## src/rtl/gmii_tx_sched.sv

```systemverilog
// gmii_tx_sched: two-port GMII transmit scheduler.
// Arbitrates between two byte-stream requesters and frames each packet as
// 7 x 8'h55 preamble, 8'hD5 SFD, payload, optional FCS, then a fixed
// inter-frame gap of IFG_LEN idle cycles.
// Optional feature: define GMII_TX_CRC_EN to append a CRC-32 FCS in hardware.
// Without it, requesters supply the FCS themselves.
//
// Outputs are registered, and each state launches the line symbol for the
// following cycle. The IDLE->PRE transition therefore launches the first
// preamble byte, PRE lasts 6 cycles for the remaining six, and SFD launches
// 8'hD5. The result is that 8'hD5 is on the line during the first DATA
// cycle, in the same cycle as the first byte transfer.
//
// state | meaning
// IDLE  | line idle, arbitrate on any srdy
// PRE   | launching preamble bytes 2..7
// SFD   | launching start-of-frame delimiter
// DATA  | accepting granted bytes, forwarding one cycle later
// CRC   | launching 4 FCS bytes (GMII_TX_CRC_EN only)
// ABORT | draining granted requester to eop after an underrun
// IFG   | IFG_LEN forced idle cycles
module gmii_tx_sched #(
   parameter int IFG_LEN = 12
) (
   input  logic       clk,
   input  logic       reset,
   input  logic       p0_srdy,
   output logic       p0_drdy,
   input  logic [7:0] p0_data,
   input  logic       p0_eop,
   input  logic       p1_srdy,
   output logic       p1_drdy,
   input  logic [7:0] p1_data,
   input  logic       p1_eop,
   output logic [7:0] txd,
   output logic       tx_en,
   output logic       tx_er,
   output logic       grant,
   output logic       underrun
);

   typedef enum logic [2:0] {
      ST_IDLE,
      ST_PRE,
      ST_SFD,
      ST_DATA,
`ifdef GMII_TX_CRC_EN
      ST_CRC,
`endif
      ST_ABORT,
      ST_IFG
   } state_t;

   localparam logic [7:0] IFG_LOAD = 8'(IFG_LEN - 1);
   localparam logic [7:0] PRE_LOAD = 8'd5;

   state_t     r_state;
   logic [7:0] r_cnt;
   logic       r_rr;
   logic       r_grant;
   logic [7:0] r_txd;
   logic       r_tx_en;
   logic       r_tx_er;
   logic       r_underrun;

   logic       w_srdy;
   logic [7:0] w_data;
   logic       w_eop;
   logic       w_pick;
   logic       w_xfer;

   assign w_srdy = r_grant ? p1_srdy : p0_srdy;
   assign w_data = r_grant ? p1_data : p0_data;
   assign w_eop  = r_grant ? p1_eop  : p0_eop;
   // r_rr holds the port favoured on a tie: the one not granted last time.
   assign w_pick = (p0_srdy && p1_srdy) ? r_rr : p1_srdy;
   assign w_xfer = (r_state == ST_DATA) || (r_state == ST_ABORT);

   assign p0_drdy  = w_xfer && !r_grant;
   assign p1_drdy  = w_xfer &&  r_grant;
   assign grant    = r_grant;
   assign txd      = r_txd;
   assign tx_en    = r_tx_en;
   assign tx_er    = r_tx_er;
   assign underrun = r_underrun;

`ifdef GMII_TX_CRC_EN
   logic [31:0] r_crc;
   logic [31:0] w_fcs;
   logic [7:0]  w_fcs_byte;

   // Reflected CRC-32 step; 32'hEDB88320 is 32'h04C11DB7 bit-reversed,
   // which makes the LSB-first byte ordering fall out naturally.
   function automatic logic [31:0] crc_next(input logic [31:0] c, input logic [7:0] d);
      logic [31:0] v;
      v = c ^ {24'h0, d};
      for (int i = 0; i < 8; i++)
         v = v[0] ? ((v >> 1) ^ 32'hEDB88320) : (v >> 1);
      return v;
   endfunction

   assign w_fcs = ~r_crc;

   // Select the FCS byte for the current CRC beat; r_cnt counts 3 down to 0.
   always_comb begin
      w_fcs_byte = 8'h00;
      case (r_cnt[1:0])
         2'd3:    w_fcs_byte = w_fcs[7:0];
         2'd2:    w_fcs_byte = w_fcs[15:8];
         2'd1:    w_fcs_byte = w_fcs[23:16];
         default: w_fcs_byte = w_fcs[31:24];
      endcase
   end

   // Accumulate CRC over accepted payload bytes, restarting at every SFD.
   always_ff @(posedge clk or posedge reset) begin
      if (reset)
         r_crc <= 32'hFFFFFFFF;
      else if (r_state == ST_SFD)
         r_crc <= 32'hFFFFFFFF;
      else if (r_state == ST_DATA && w_srdy)
         r_crc <= crc_next(r_crc, w_data);
   end
`endif

   // Main sequencer: state, arbitration, timers and registered line outputs.
   always_ff @(posedge clk or posedge reset) begin
      if (reset) begin
         r_state    <= ST_IDLE;
         r_cnt      <= 8'd0;
         r_rr       <= 1'b0;
         r_grant    <= 1'b0;
         r_txd      <= 8'h00;
         r_tx_en    <= 1'b0;
         r_tx_er    <= 1'b0;
         r_underrun <= 1'b0;
      end else begin
         r_tx_er    <= 1'b0;
         r_underrun <= 1'b0;
         case (r_state)
            ST_IDLE: begin
               if (p0_srdy || p1_srdy) begin
                  r_grant <= w_pick;
                  r_rr    <= !w_pick;
                  r_cnt   <= PRE_LOAD;
                  r_txd   <= 8'h55;
                  r_tx_en <= 1'b1;
                  r_state <= ST_PRE;
               end else begin
                  r_txd   <= 8'h00;
                  r_tx_en <= 1'b0;
               end
            end
            ST_PRE: begin
               r_txd   <= 8'h55;
               r_tx_en <= 1'b1;
               if (r_cnt == 8'd0)
                  r_state <= ST_SFD;
               else
                  r_cnt <= r_cnt - 8'd1;
            end
            ST_SFD: begin
               r_txd   <= 8'hD5;
               r_tx_en <= 1'b1;
               r_state <= ST_DATA;
            end
            ST_DATA: begin
               r_tx_en <= 1'b1;
               if (w_srdy) begin
                  r_txd <= w_data;
                  if (w_eop) begin
`ifdef GMII_TX_CRC_EN
                     r_cnt   <= 8'd3;
                     r_state <= ST_CRC;
`else
                     r_cnt   <= IFG_LOAD;
                     r_state <= ST_IFG;
`endif
                  end
               end else begin
                  r_txd      <= 8'h00;
                  r_tx_er    <= 1'b1;
                  r_underrun <= 1'b1;
                  r_state    <= ST_ABORT;
               end
            end
`ifdef GMII_TX_CRC_EN
            ST_CRC: begin
               r_txd   <= w_fcs_byte;
               r_tx_en <= 1'b1;
               if (r_cnt == 8'd0) begin
                  r_cnt   <= IFG_LOAD;
                  r_state <= ST_IFG;
               end else begin
                  r_cnt <= r_cnt - 8'd1;
               end
            end
`endif
            ST_ABORT: begin
               r_txd   <= 8'h00;
               r_tx_en <= 1'b0;
               if (w_srdy && w_eop) begin
                  r_cnt   <= IFG_LOAD;
                  r_state <= ST_IFG;
               end
            end
            ST_IFG: begin
               r_txd   <= 8'h00;
               r_tx_en <= 1'b0;
               if (r_cnt == 8'd0)
                  r_state <= ST_IDLE;
               else
                  r_cnt <= r_cnt - 8'd1;
            end
            default: begin
               r_txd   <= 8'h00;
               r_tx_en <= 1'b0;
               r_state <= ST_IDLE;
            end
         endcase
      end
   end

endmodule

```

## config.mk

```make
export PLATFORM = ihp-sg13g2
export DESIGN_NAME = gmii_tx_sched
export DESIGN_NICKNAME = d
export VERILOG_FILES = /design/src/rtl/gmii_tx_sched.sv
export SDC_FILE = /design/constraint.sdc
export NUM_CORES = 1
export LEC_CHECK = 0
export BUFFER_PORTS_ARGS = -buffer_cell sg13g2_buf_2
export CORE_UTILIZATION = 50
export DETAILED_ROUTE_END_ITERATION = 7
export HOLD_SLACK_MARGIN = 0.15
export PLACE_DENSITY_LB_ADDON = 0.1
export RECOVER_POWER = 100
export SYNTH_ARGS = -nofsm -noshare
export SYNTH_HDL_FRONTEND = slang
export SYNTH_SLANG_ARGS = --single-unit
export TNS_END_PERCENT = 30
```

## constraint.sdc

```tcl
create_clock -name clk -period 1.65 [get_ports clk]
set_clock_uncertainty 0.15 [all_clocks]
set_input_delay 0.165 -clock clk [delete_from_list [all_inputs] [get_ports clk]]
set_output_delay 0.165 -clock clk [all_outputs]
set_load 0.03 [all_outputs]
```

Word level (Yosys, flattened, before mapping)

Index checks and enable logic that the tools add are counted.

$add $sub $neg: 1
Equal/unequal tests: 13
Muxes and demuxes: 24
Reductions and logical operators: 16

Operator list:

| cell                | count |
|---|---|
| $pmux 8 s4          | 2 |
| $mux 8              | 7 |
| $mux 3              | 6 |
| $pmux 3 s6          | 1 |
| $ne 2x2->1 const B  | 6 |
| $logic_not 8->1     | 1 |
| $sub 8x1->8 const B | 1 |
| $mux 7              | 1 |
| $eq 3x2->1 const B  | 2 |
| $eq 3x3->1 const B  | 2 |
| $mux 1              | 6 |
| $reduce_and 6->1    | 1 |
| $reduce_and 5->1    | 1 |
| $logic_and 1x1->1   | 4 |
| $reduce_bool 4->1   | 1 |
| $eq 3x1->1 const B  | 1 |
| $logic_not 3->1     | 1 |
| $ne 3x3->1 const B  | 1 |
| $reduce_or 3->1     | 1 |
| $logic_not 1->1     | 2 |
| $logic_or 1x1->1    | 2 |
| $ne 2x1->1 const B  | 1 |
| $pmux 1 s2          | 1 |
| $reduce_and 2->1    | 1 |
| $reduce_or 2->1     | 1 |

Register bits: 23
Input bits: 22
Output and inout port bits: 14

Logic depth before layout (Yosys ltp)

Gate-level depths: netlist (run 1).

Word-level depth: 4
Depth in mapped cells: 8
Depth with buffers taken out: 5

Worst setup path after synthesis (run 1)

OpenSTA, ideal clock, no wires.

Path type: reg2reg
Start point: register r_cnt[0]
End point: register r_cnt[1]
Setup time: 128 ps
Arrival: 1011 ps
Slack: 360 ps
Cell stages (with the launch flop): 6
Buffers on the path: 0
Clock period less this slack: 1290 ps
Cell sequence: dfrbpq_1 or4_1 o21ai_1 a221oi_1 a21o_1 o21ai_1

Cells in the longest elaborated chain, start to end: 3
Elaborated cells between the ends (all ways): 6
Classes of those cells: add/sub (1); eq/ne (1); mux (2); reduce/logical (2)

Ends and longest elaborated chain:

| what                                           | RTL line | RTL |
|---|---|---|
| from (decl)                                    | 58       | `logic [7:0] r_cnt;` |
| from (signal assigned)                         | 160      | `r_cnt <= r_cnt - 8'd1;` |
| from (signal assigned)                         | 213      | `r_cnt <= r_cnt - 8'd1;` |
| $sub 8x1->8 or $logic_not 8->1 (tied branches) | -        |  |
| $mux 8 or $ne 2x2->1 (tied branches)           | -        |  |
| $pmux 8 s4 or $reduce_and 6->1 (tied branches) | -        |  |

Several ways; a longest one is shown, not always the timed one. The select of a mux whose other input is x is not followed.
A chain may end at the register's enable or synchronous reset.

Worst setup path after layout (run 1)

Start point: input port p1_eop
End point: register r_state[2]

Cells in the longest elaborated chain, start to end: 4
Elaborated cells between the ends (all ways): 5
Classes of those cells: eq/ne (2); mux (1); reduce/logical (2)

Ends and longest elaborated chain:

| what                         | RTL line | RTL |
|---|---|---|
| from (decl)                  | 34       | `input logic p1_eop,` |
| $mux 1 *                     | 74       | `assign w_eop = r_grant ? p1_eop : p0_eop;` |
| $logic_and 1x1->1            | 202      | `if (w_srdy && w_eop) begin` |
| $ne 2x1->1 (no line)         | -        |  |
| $reduce_and 5->1 (no line) * | -        |  |
| to (signal assigned)         | 204      | `r_state <= ST_IFG;` |
| to (signal assigned)         | 211      | `r_state <= ST_IDLE;` |
| to (signal assigned)         | 218      | `r_state <= ST_IDLE;` |
| to (decl)                    | 57       | `state_t r_state;` |

Every way passes the cells marked *; elsewhere a longest branch is shown, timed or not.

==> impl_metrics.tcl, run 1 <==
set metrics [dict create \
    status "complete, no violations" \
    yosysSeqAreaShare_pct 48.1 \
    arrival_ns 1.46 \
    dp_hpwl_um 3320 \
    busiest_layer "Metal2" \
    vias_per_cell 5.79 \
    wl_metal2_um 2740 \
    fanout_violations 0 \
    core_region_area_um2 4380 \
    cp-end-kind "flop" \
    powerDensity_nw_per_um2 757 \
    layout-drive-gt1-share_pct 13.1 \
    slew_headroom_pct 89.7 \
    yosysTopAreaCellShare_pct 48.1 \
    antenna_cells 0 \
    place_congestion 0.496 \
    row_count 17 \
    final-setup-viol-count 0 \
    grt_overflow 0 \
    cap_violations 0 \
    p_leak_nw 104 \
    cpMostUsedCell "dlygate4sd3_1" \
    htreeDepth 2 \
    clk_path_buf_depth 2 \
    cp_top_family "buffers and inverters" \
    grt_pass1_wl_um 7730 \
    cp_cell_sequence "dlygate4sd3_1 -> buf_1 -> nand2b_1 -> o21ai_1 -> dlygate4sd3_1 -> nand2_1 -> nand3_1 -> mux2_1" \
    dr.pass1.iters 4 \
    hold_viol_final 0 \
    fin_util_pct 69.7 \
    final_net_count 237 \
    clock_sinks 23 \
    clk_pin_slew_ns 0.06 \
    crit_fanout 3 \
    routed-wl-metal4_um 127 \
    grt_pass1_vias 1208 \
    crit_path_top_delay_cell "dlygate4sd3_1" \
    synthTopCellsByArea "dfrbpq_1 48%, mux2_1 7.0%, o21ai_1 6.2%" \
    fin_ws_ns 0.127 \
    rsz0062_at_grt "false" \
    ys_seq_elements 23 \
    grtUsageTotal_pct 6.52 \
    synth_ff_type "dfrbpq_1" \
    initial_core_util_pct 53.5 \
    num_vias 1239 \
    cts-buffers-inserted 5 \
    cts_tree "built" \
    port_buffers 35 \
    synth_cells 144 \
    p_total_mw 2.31 \
    use_metal4_pct 0 \
    peakVddDrop_v 0.00809 \
    ys_warn_count 1 \
    pin_count 36 \
    grtUsagemetal2_pct 18.1 \
    wl_per_cell_um 22.6 \
    grt_max_degree 9 \
    die_y_um 103 \
    antenna_found_initial 0 \
    syn_area_per_cell_um2 16.3 \
    ys_top_cells_by_count "23 x dfrbpq_1, 16 x o21ai_1, 14 x nand2_1, 11 x inv_1, 10 x a21oi_1" \
    drt_iter0_drc 79 \
    hold_path_class "flop to flop" \
    crit_required_ns 1.59 \
    routed_wl_um 4840 \
    tns_ns 0 \
    critPathMaxStageDelay_ns 0.39 \
    final-instance-count-excl-fill 214 \
    cts_root_buf "buf_2" \
    wl_metal3_um 1980 \
    taps 0 \
    crit_type "input port to flop" \
    synth_cell_types 24 \
    grtUsagemetal3_pct 9.20 \
    fmax_ghz 0.657 \
    worst_pin_slew_ns 0.259 \
    post-synth-top-count-cell "dfrbpq_1" \
    fin_crit_ns 1.52 \
    clk_latency_ns 0.20 \
    dp.cells 182 \
    drc 0 \
    drt.antenna.violating_nets 0 \
    slew_violations 0 \
    crit_buf_inv 3 \
    dieArea_um2 10700 \
    dpl_worst_slack_ns 0.273 \
    cp-start-kind "input port" \
    syn_nets 166 \
    nFillCells 217 \
    post-synth-top-area-cell "dfrbpq_1" \
    syn_area_um2 2340 \
    die_w_um 103 \
    fin_crit_sh_pct 92.3 \
    areaGrowthSynthToFinish_pct 30.4 \
]
## sequential cells by signal, summed over array words and instances, names as in the netlist
name      flops
grant         1
txd           8
underrun      1
r_rr          1
r_cnt         8
r_state       3
tx_en         1
## area by class of cell
cell class	instances	area, µm²	area share, %
flip-flops and latches	23	1130	36.9
multi-input cells	102	1050	34.2
repair buffers	72	771	25.3
inverters	11	59.9	1.96
clock buffers	5	45.4	1.49
clock inverters	1	5.44	0.178
## per-layer routing
metal | vias up | share of wire, %
Metal4 | 0 | 2.6
Metal3 | 20 | 41
Metal1 | 649 | -
Metal5 | - | 0
Metal2 | 570 | 57
## placed cells by master (no fill, tap or decap), drive strengths merged
cell	count
nor3	4
nor2b	2
dfrbpq	23
nand3b	2
a21o	9
buf	54
mux2	9
a21oi	12
nor4	3
nand2	14
dlygate4sd3	23
a221oi	1
nand3	4
or2	2
or4	2
and2	9
nor2	7
a22oi	2
inv	12
nand2b	3
xnor2	1
o21ai	16
## worst min-delay path, stage by stage, from the launching register on
cell and delay [ns]:
dfrbpq_1 0.22, inv_1 0.05, a21oi_1 0.03
## stage by stage
step,hold WS (ns),instance area (µm²)
3_3_place_gp,0.139,2630
6_report,0.183,3050
5_1_grt,0.212,3050
2_1_floorplan,0.120,2340
3_5_place_dp,0.140,2630
4_1_cts,0.188,3060
## cell families after synthesis
kind of cell	synth area share, %
simple gates	19.5
compound gates	17.7
flops	48.1
buf+inv	7.05
mux	6.97
xor+xnor	0.620
## power by group
| group | internal (mW) | switching (mW) | total, mW |
|---|---|---|---|
| Clock | 0.0625 | 0.113 | 0.176 |
| Combinational | 0.490 | 0.564 | 1.05 |
| Sequential | 1.00 | 0.0804 | 1.08 |
| Total | 1.55 | 0.758 | 2.31 |
## repair_timing
action | 4_1_cts | 5_1_grt
hold buffers | 23 | 0
endpoints found under the setup margin | 0 | 7
resized for setup | 0 | 1
endpoints found under the hold margin | 17 | 0
setup buffers | 0 | 3
## final timing paths
check | startpoint | endpoint | slack [ns] | cells after the start
max | p1_eop | r_state[2] | 0.13 | 8
min | r_cnt[7] | r_cnt[7] | 0.18 | 2
max reg2reg | grant | txd[0] | 0.14 | 5
min reg2reg | r_cnt[7] | r_cnt[7] | 0.18 | 2
max in group asynchronous | reset | r_state[1] | 0.55 | 4
min in group asynchronous | reset | txd[3] | 0.49 | 3
Note: power is estimated with default switching activity, not from simulation.
==> inputs of run 2 (changes only) <==
Settings changed: PLACE_DENSITY set to 0.81, PLACE_DENSITY_LB_ADDON 0.1 to not set, REMOVE_ABC_BUFFERS set to 1.
==> run 2 against run 1 <==
  * Critical endpoint unchanged
  * Non-clock buffer count fell by 1
  * Sequential cell count stayed put
  * Critical path type is now flop to flop
  * Final area fell by 0.24%
  * Global-route usage grew 0.83 points
  * Highest routed layer unchanged
  * Clock-buffer cell count is the same
  * Largest cell class unchanged
  * Combinational power barely moved
  * Hold slack worse by 0.0051 ns
  * First-iteration DRC count increased by 70%
  * Critical path depth down 1
  * Via count is 8.9% higher
  * Setup slack lost 0.053 ns
==> impl_metrics.tcl, run 2 (synthesis gave the netlist of run 1 again) <==
set metrics [dict create \
    hold_viol_final 0 \
    hold_slack_ns 0.178 \
    fanout_violations 0 \
    clock_sinks 23 \
    cts-buffers-inserted 5 \
    multi_input_area_um2 1050 \
    p_leak_nw 104 \
    grt_max_degree 9 \
    vias_per_cell 6.33 \
    critPathMaxStageDelay_ns 0.38 \
    fin_crit_sh_pct 95.5 \
    final_common_cell "buf_2" \
    crit_fanout 8 \
    cts_tree "built" \
    dp_hpwl_um 3740 \
    crit_path_top_delay_cell "dlygate4sd3_1" \
    clk_latency_ns 0.20 \
    arrival_ns 1.51 \
    row_count 17 \
    cp_cell_sequence "buf_1 -> nand2b_1 -> o21ai_1 -> dlygate4sd3_1 -> nand2_1 -> nand3_1 -> mux2_1" \
    taps 0 \
    cap_violations 0 \
    num_vias 1349 \
    crit_type "flop to flop" \
    grt_overflow 0 \
    rsz0062_at_grt "false" \
    hold_path_class "flop to flop" \
    fin_crit_ns 1.58 \
    port_buffers 35 \
    core_region_area_um2 4380 \
    powerDensity_nw_per_um2 767 \
    drc 0 \
    tns_ns 0 \
    final-setup-viol-count 0 \
    areaGrowthSynthToFinish_pct 30.1 \
    grtUsageTotal_pct 7.35 \
    htreeDepth 2 \
    grt_pass1_wl_um 8630 \
    drt.antenna.violating_nets 0 \
    fmax_ghz 0.635 \
    reg2regPathDepth 7 \
    slew_violations 0 \
    layout-drive-gt1-share_pct 13.1 \
    antenna_found_initial 0 \
    drt_iter0_drc 134 \
    dr.pass1.iters 4 \
    peakVddDrop_v 0.00665 \
    crit_required_ns 1.59 \
    dieArea_um2 10700 \
    antenna_cells 0 \
    clk_path_buf_depth 2 \
    die_w_um 103 \
    grt_pass1_vias 1280 \
    cts_root_buf "buf_2" \
    die_y_um 103 \
    slew_headroom_pct 88.0 \
    wl_per_cell_um 25.3 \
    regArea_um2 1130 \
    initial_core_util_pct 53.5 \
    holdPathStages 2 \
    final_cell_mix "27 x buf_2, 26 x buf_1, 23 x dfrbpq_1, 23 x dlygate4sd3_1, 16 x o21ai_1" \
    clk_pin_slew_ns 0.06 \
    cp-start-kind "flop" \
    status "complete, no violations" \
    routed_wl_um 5400 \
    final_net_count 236 \
    nFillCells 213 \
    worst_pin_slew_ns 0.300 \
    pin_count 36 \
    cp-end-kind "flop" \
    place_congestion 0.490 \
]
[run 2: cell types whose count changed in the layout (fill, tap and decap cells not counted)]
cell | previous run | this run
buf_1 | 27 | 26
[run 2: routing by layer]
metal	up-vias	wire length, µm	global-route usage (%)
Metal5	-	0	0
Metal4	0	303	0.228
Metal3	53	1910	8.79
Metal2	646	3180	22.3
Metal1	650	-	-
[run 2: area by class of cell]
class / count / share of cell area [%]
Clock inverter: 1 / 0.179
Inverter: 11 / 1.97
Timing Repair Buffer: 71 / 25.1
Sequential cell: 23 / 37.0
Multi-Input combinational cell: 102 / 34.3
Clock buffer: 5 / 1.49
[run 2: metrics by stage]
step	util, %	total power, mW	instances	area (µm²)	worst slack (ns)
after floorplan	-	1.75	136	2240	0.278
after global placement	60.0	1.99	181	2630	0.305
after detailed placement	60.0	2.02	181	2630	0.189
after CTS	69.7	2.31	210	3050	0.0700
after global routing	69.6	2.48	213	3050	0.0147
final	69.6	2.34	213	3050	0.0744
[run 2: worst paths after layout]
path	start	to	slack [ns]
min in group asynchronous	reset	txd[6]	0.53
max	grant	r_state[2]	0.07
max in group asynchronous	reset	r_cnt[7]	0.52
min	r_cnt[7]	r_cnt[7]	0.18
max reg2reg	grant	r_state[2]	0.07
min reg2reg	r_cnt[7]	r_cnt[7]	0.18
[run 2: worst max-delay path, delay by kind of cell (launching register included)]
family          cells  cell delay [ns]
mux                 1             0.18
simple gates        3             0.28
buf+inv             2             0.57
compound gates      1             0.05
flops               1             0.24
[run 2: what timing repair did]
| action | in CTS | in global routing |
|---|---|---|
| setup buffers | 0 | 3 |
| gates resized for setup | 0 | 1 |
| endpoints found under the hold margin | 15 | 0 |
| hold buffers | 23 | 0 |
| endpoints found under the setup margin | 0 | 5 |
[run 2: report_power, final]
part / internal [mW] / switching [mW]
Sequential: 1.00 / 0.0884
Clock: 0.0624 / 0.112
Combinational: 0.484 / 0.590
==> inputs of run 3 (changes only) <==
Settings changed: CORE_MARGIN set to 20, PLACE_DENSITY 0.81 to 0.76.
==> run 3 against run 2 <==
  * Critical endpoint is now p0_drdy
  * Wire length is 10% lower
  * Global-route usage is 1.4 points lower
  * Hold slack worse by 0.010 ns
  * Clock power is 5% higher
  * Sequential share of layout area is 0.36 points higher
  * Sequential power hardly changed
  * Setup slack better by 0.025 ns
==> impl_metrics.tcl, run 3 (synthesis gave the netlist of run 1 again) <==
set metrics [dict create \
    final-instance-count-excl-fill 210 \
    clk_latency_ns 0.21 \
    vias_per_cell 5.95 \
    grtUsageTotal_pct 5.91 \
    postCtsSetupBuffers 0 \
    taps 0 \
    cap_violations 0 \
    cp-end-kind "output port" \
    fin_crit_ns 1.55 \
    fin_crit_sh_pct 94.0 \
    initial_core_util_pct 53.5 \
    die_y_um 108 \
    routed_wl_um 4840 \
    clk_path_buf_depth 2 \
    final_common_cell "buf_2" \
    fanout_violations 0 \
    p_leak_nw 104 \
    layout-drive-gt1-share_pct 12.4 \
    htreeDepth 2 \
    wl_metal2_um 2710 \
    hold_viol_final 0 \
    slew_headroom_pct 87.1 \
    wl_metal3_um 2060 \
    clk_pin_slew_ns 0.07 \
    peakVddDrop_v 0.00757 \
    arrival_ns 1.24 \
    dieArea_um2 11800 \
    place_congestion 0.567 \
    final_net_count 233 \
    core_region_area_um2 4380 \
    antenna_cells 0 \
    final-setup-viol-count 0 \
    crit_fanout 7 \
    grt_overflow 0 \
    fin_ws_ns 0.0996 \
    areaGrowthSynthToFinish_pct 28.8 \
    cts_root_buf "buf_2" \
    num_vias 1250 \
    wl_per_cell_um 23.0 \
    dr.pass1.iters 4 \
    clock_sinks 23 \
    worst_pin_slew_ns 0.324 \
    dp_hpwl_um 3600 \
    die_w_um 108 \
    status "complete, no violations" \
    grt_pass1_vias 1205 \
    cts-buffers-inserted 5 \
    slew_violations 0 \
    dpl_worst_slack_ns 0.264 \
    drt.antenna.violating_nets 0 \
    drt_iter0_drc 101 \
    tns_ns 0 \
    hold_slack_ns 0.168 \
    routed-wl-metal4_um 70 \
    fin_util_pct 68.9 \
    crit_required_ns 1.33 \
    powerDensity_nw_per_um2 759 \
    final_cell_mix "26 x buf_2, 24 x buf_1, 23 x dfrbpq_1, 23 x dlygate4sd3_1, 16 x o21ai_1" \
    rsz0062_at_grt "false" \
    antenna_found_initial 0 \
    hold_path_class "flop to flop" \
    drc 0 \
    cp-start-kind "flop" \
    crit_type "flop to output port" \
    grt_pass1_wl_um 7700 \
    row_count 17 \
    pin_count 36 \
    port_buffers 35 \
    fmax_ghz 0.645 \
    cts_tree "built" \
    dp.cells 181 \
    grt_max_degree 9 \
]
==> run 3: cell types whose count changed in the layout (fill, tap and decap cells not counted) <==
cell     before  now
buf_1        26   24
a21oi_2       1    0
a21oi_1      11   12
buf_2        27   26
==> run 3: power breakdown <==
group | switching, mW | internal [mW] | total [mW]
Sequential | 0.0831 | 0.999 | 1.08
Combinational | 0.550 | 0.474 | 1.02
Clock | 0.120 | 0.0626 | 0.183
Total | 0.754 | 1.54 | 2.29
==> run 3: layout make-up <==
type	instances	area (µm²)
Fill cell	223	1360
Timing Repair Buffer	68	740
Sequential cell	23	1130
Multi-Input combinational cell	102	1040
Inverter	11	59.9
Clock inverter	1	5.44
Clock buffer	5	45.4
==> run 3: worst paths after layout <==
check                            from       end  slack, ns  cells past startpoint
hold / removal               r_cnt[7]  r_cnt[7]       0.17                      2
max in group asynchronous       reset  r_cnt[6]       0.52                      4
setup / recovery           r_state[0]   p0_drdy        0.1                      4
setup reg to reg                grant    txd[2]       0.17                      4
min in group asynchronous       reset    txd[5]       0.53                      3
hold reg to reg              r_cnt[7]  r_cnt[7]       0.17                      2
==> run 3: worst max-delay path, cell delays in order (launching register included) <==
cell	delay, ns
dfrbpq_1	0.23
or2_1	0.18
o21ai_1	0.30
and2_1	0.16
buf_1	0.15
==> run 3: through the flow <==
stage	total power, mW	cell area [µm²]
after floorplan	1.75	2240
after global placement	1.98	2630
after detailed placement	2.01	2630
after CTS	2.31	3050
after global routing	2.43	3020
final	2.29	3020
==> run 3: routing by layer <==
metal,up-vias,global-route usage [%],share of wire (%)
Metal3,14,8.34,43
Metal4,0,0,1.4
Metal1,645,-,-
Metal2,591,16.4,56
Metal5,-,0,0
==> run 3: timing repair <==
item                      in CTS  in global routing
hold endpoints to repair      18                  0
gates resized for setup        0                  0
hold buffers                  23                  0
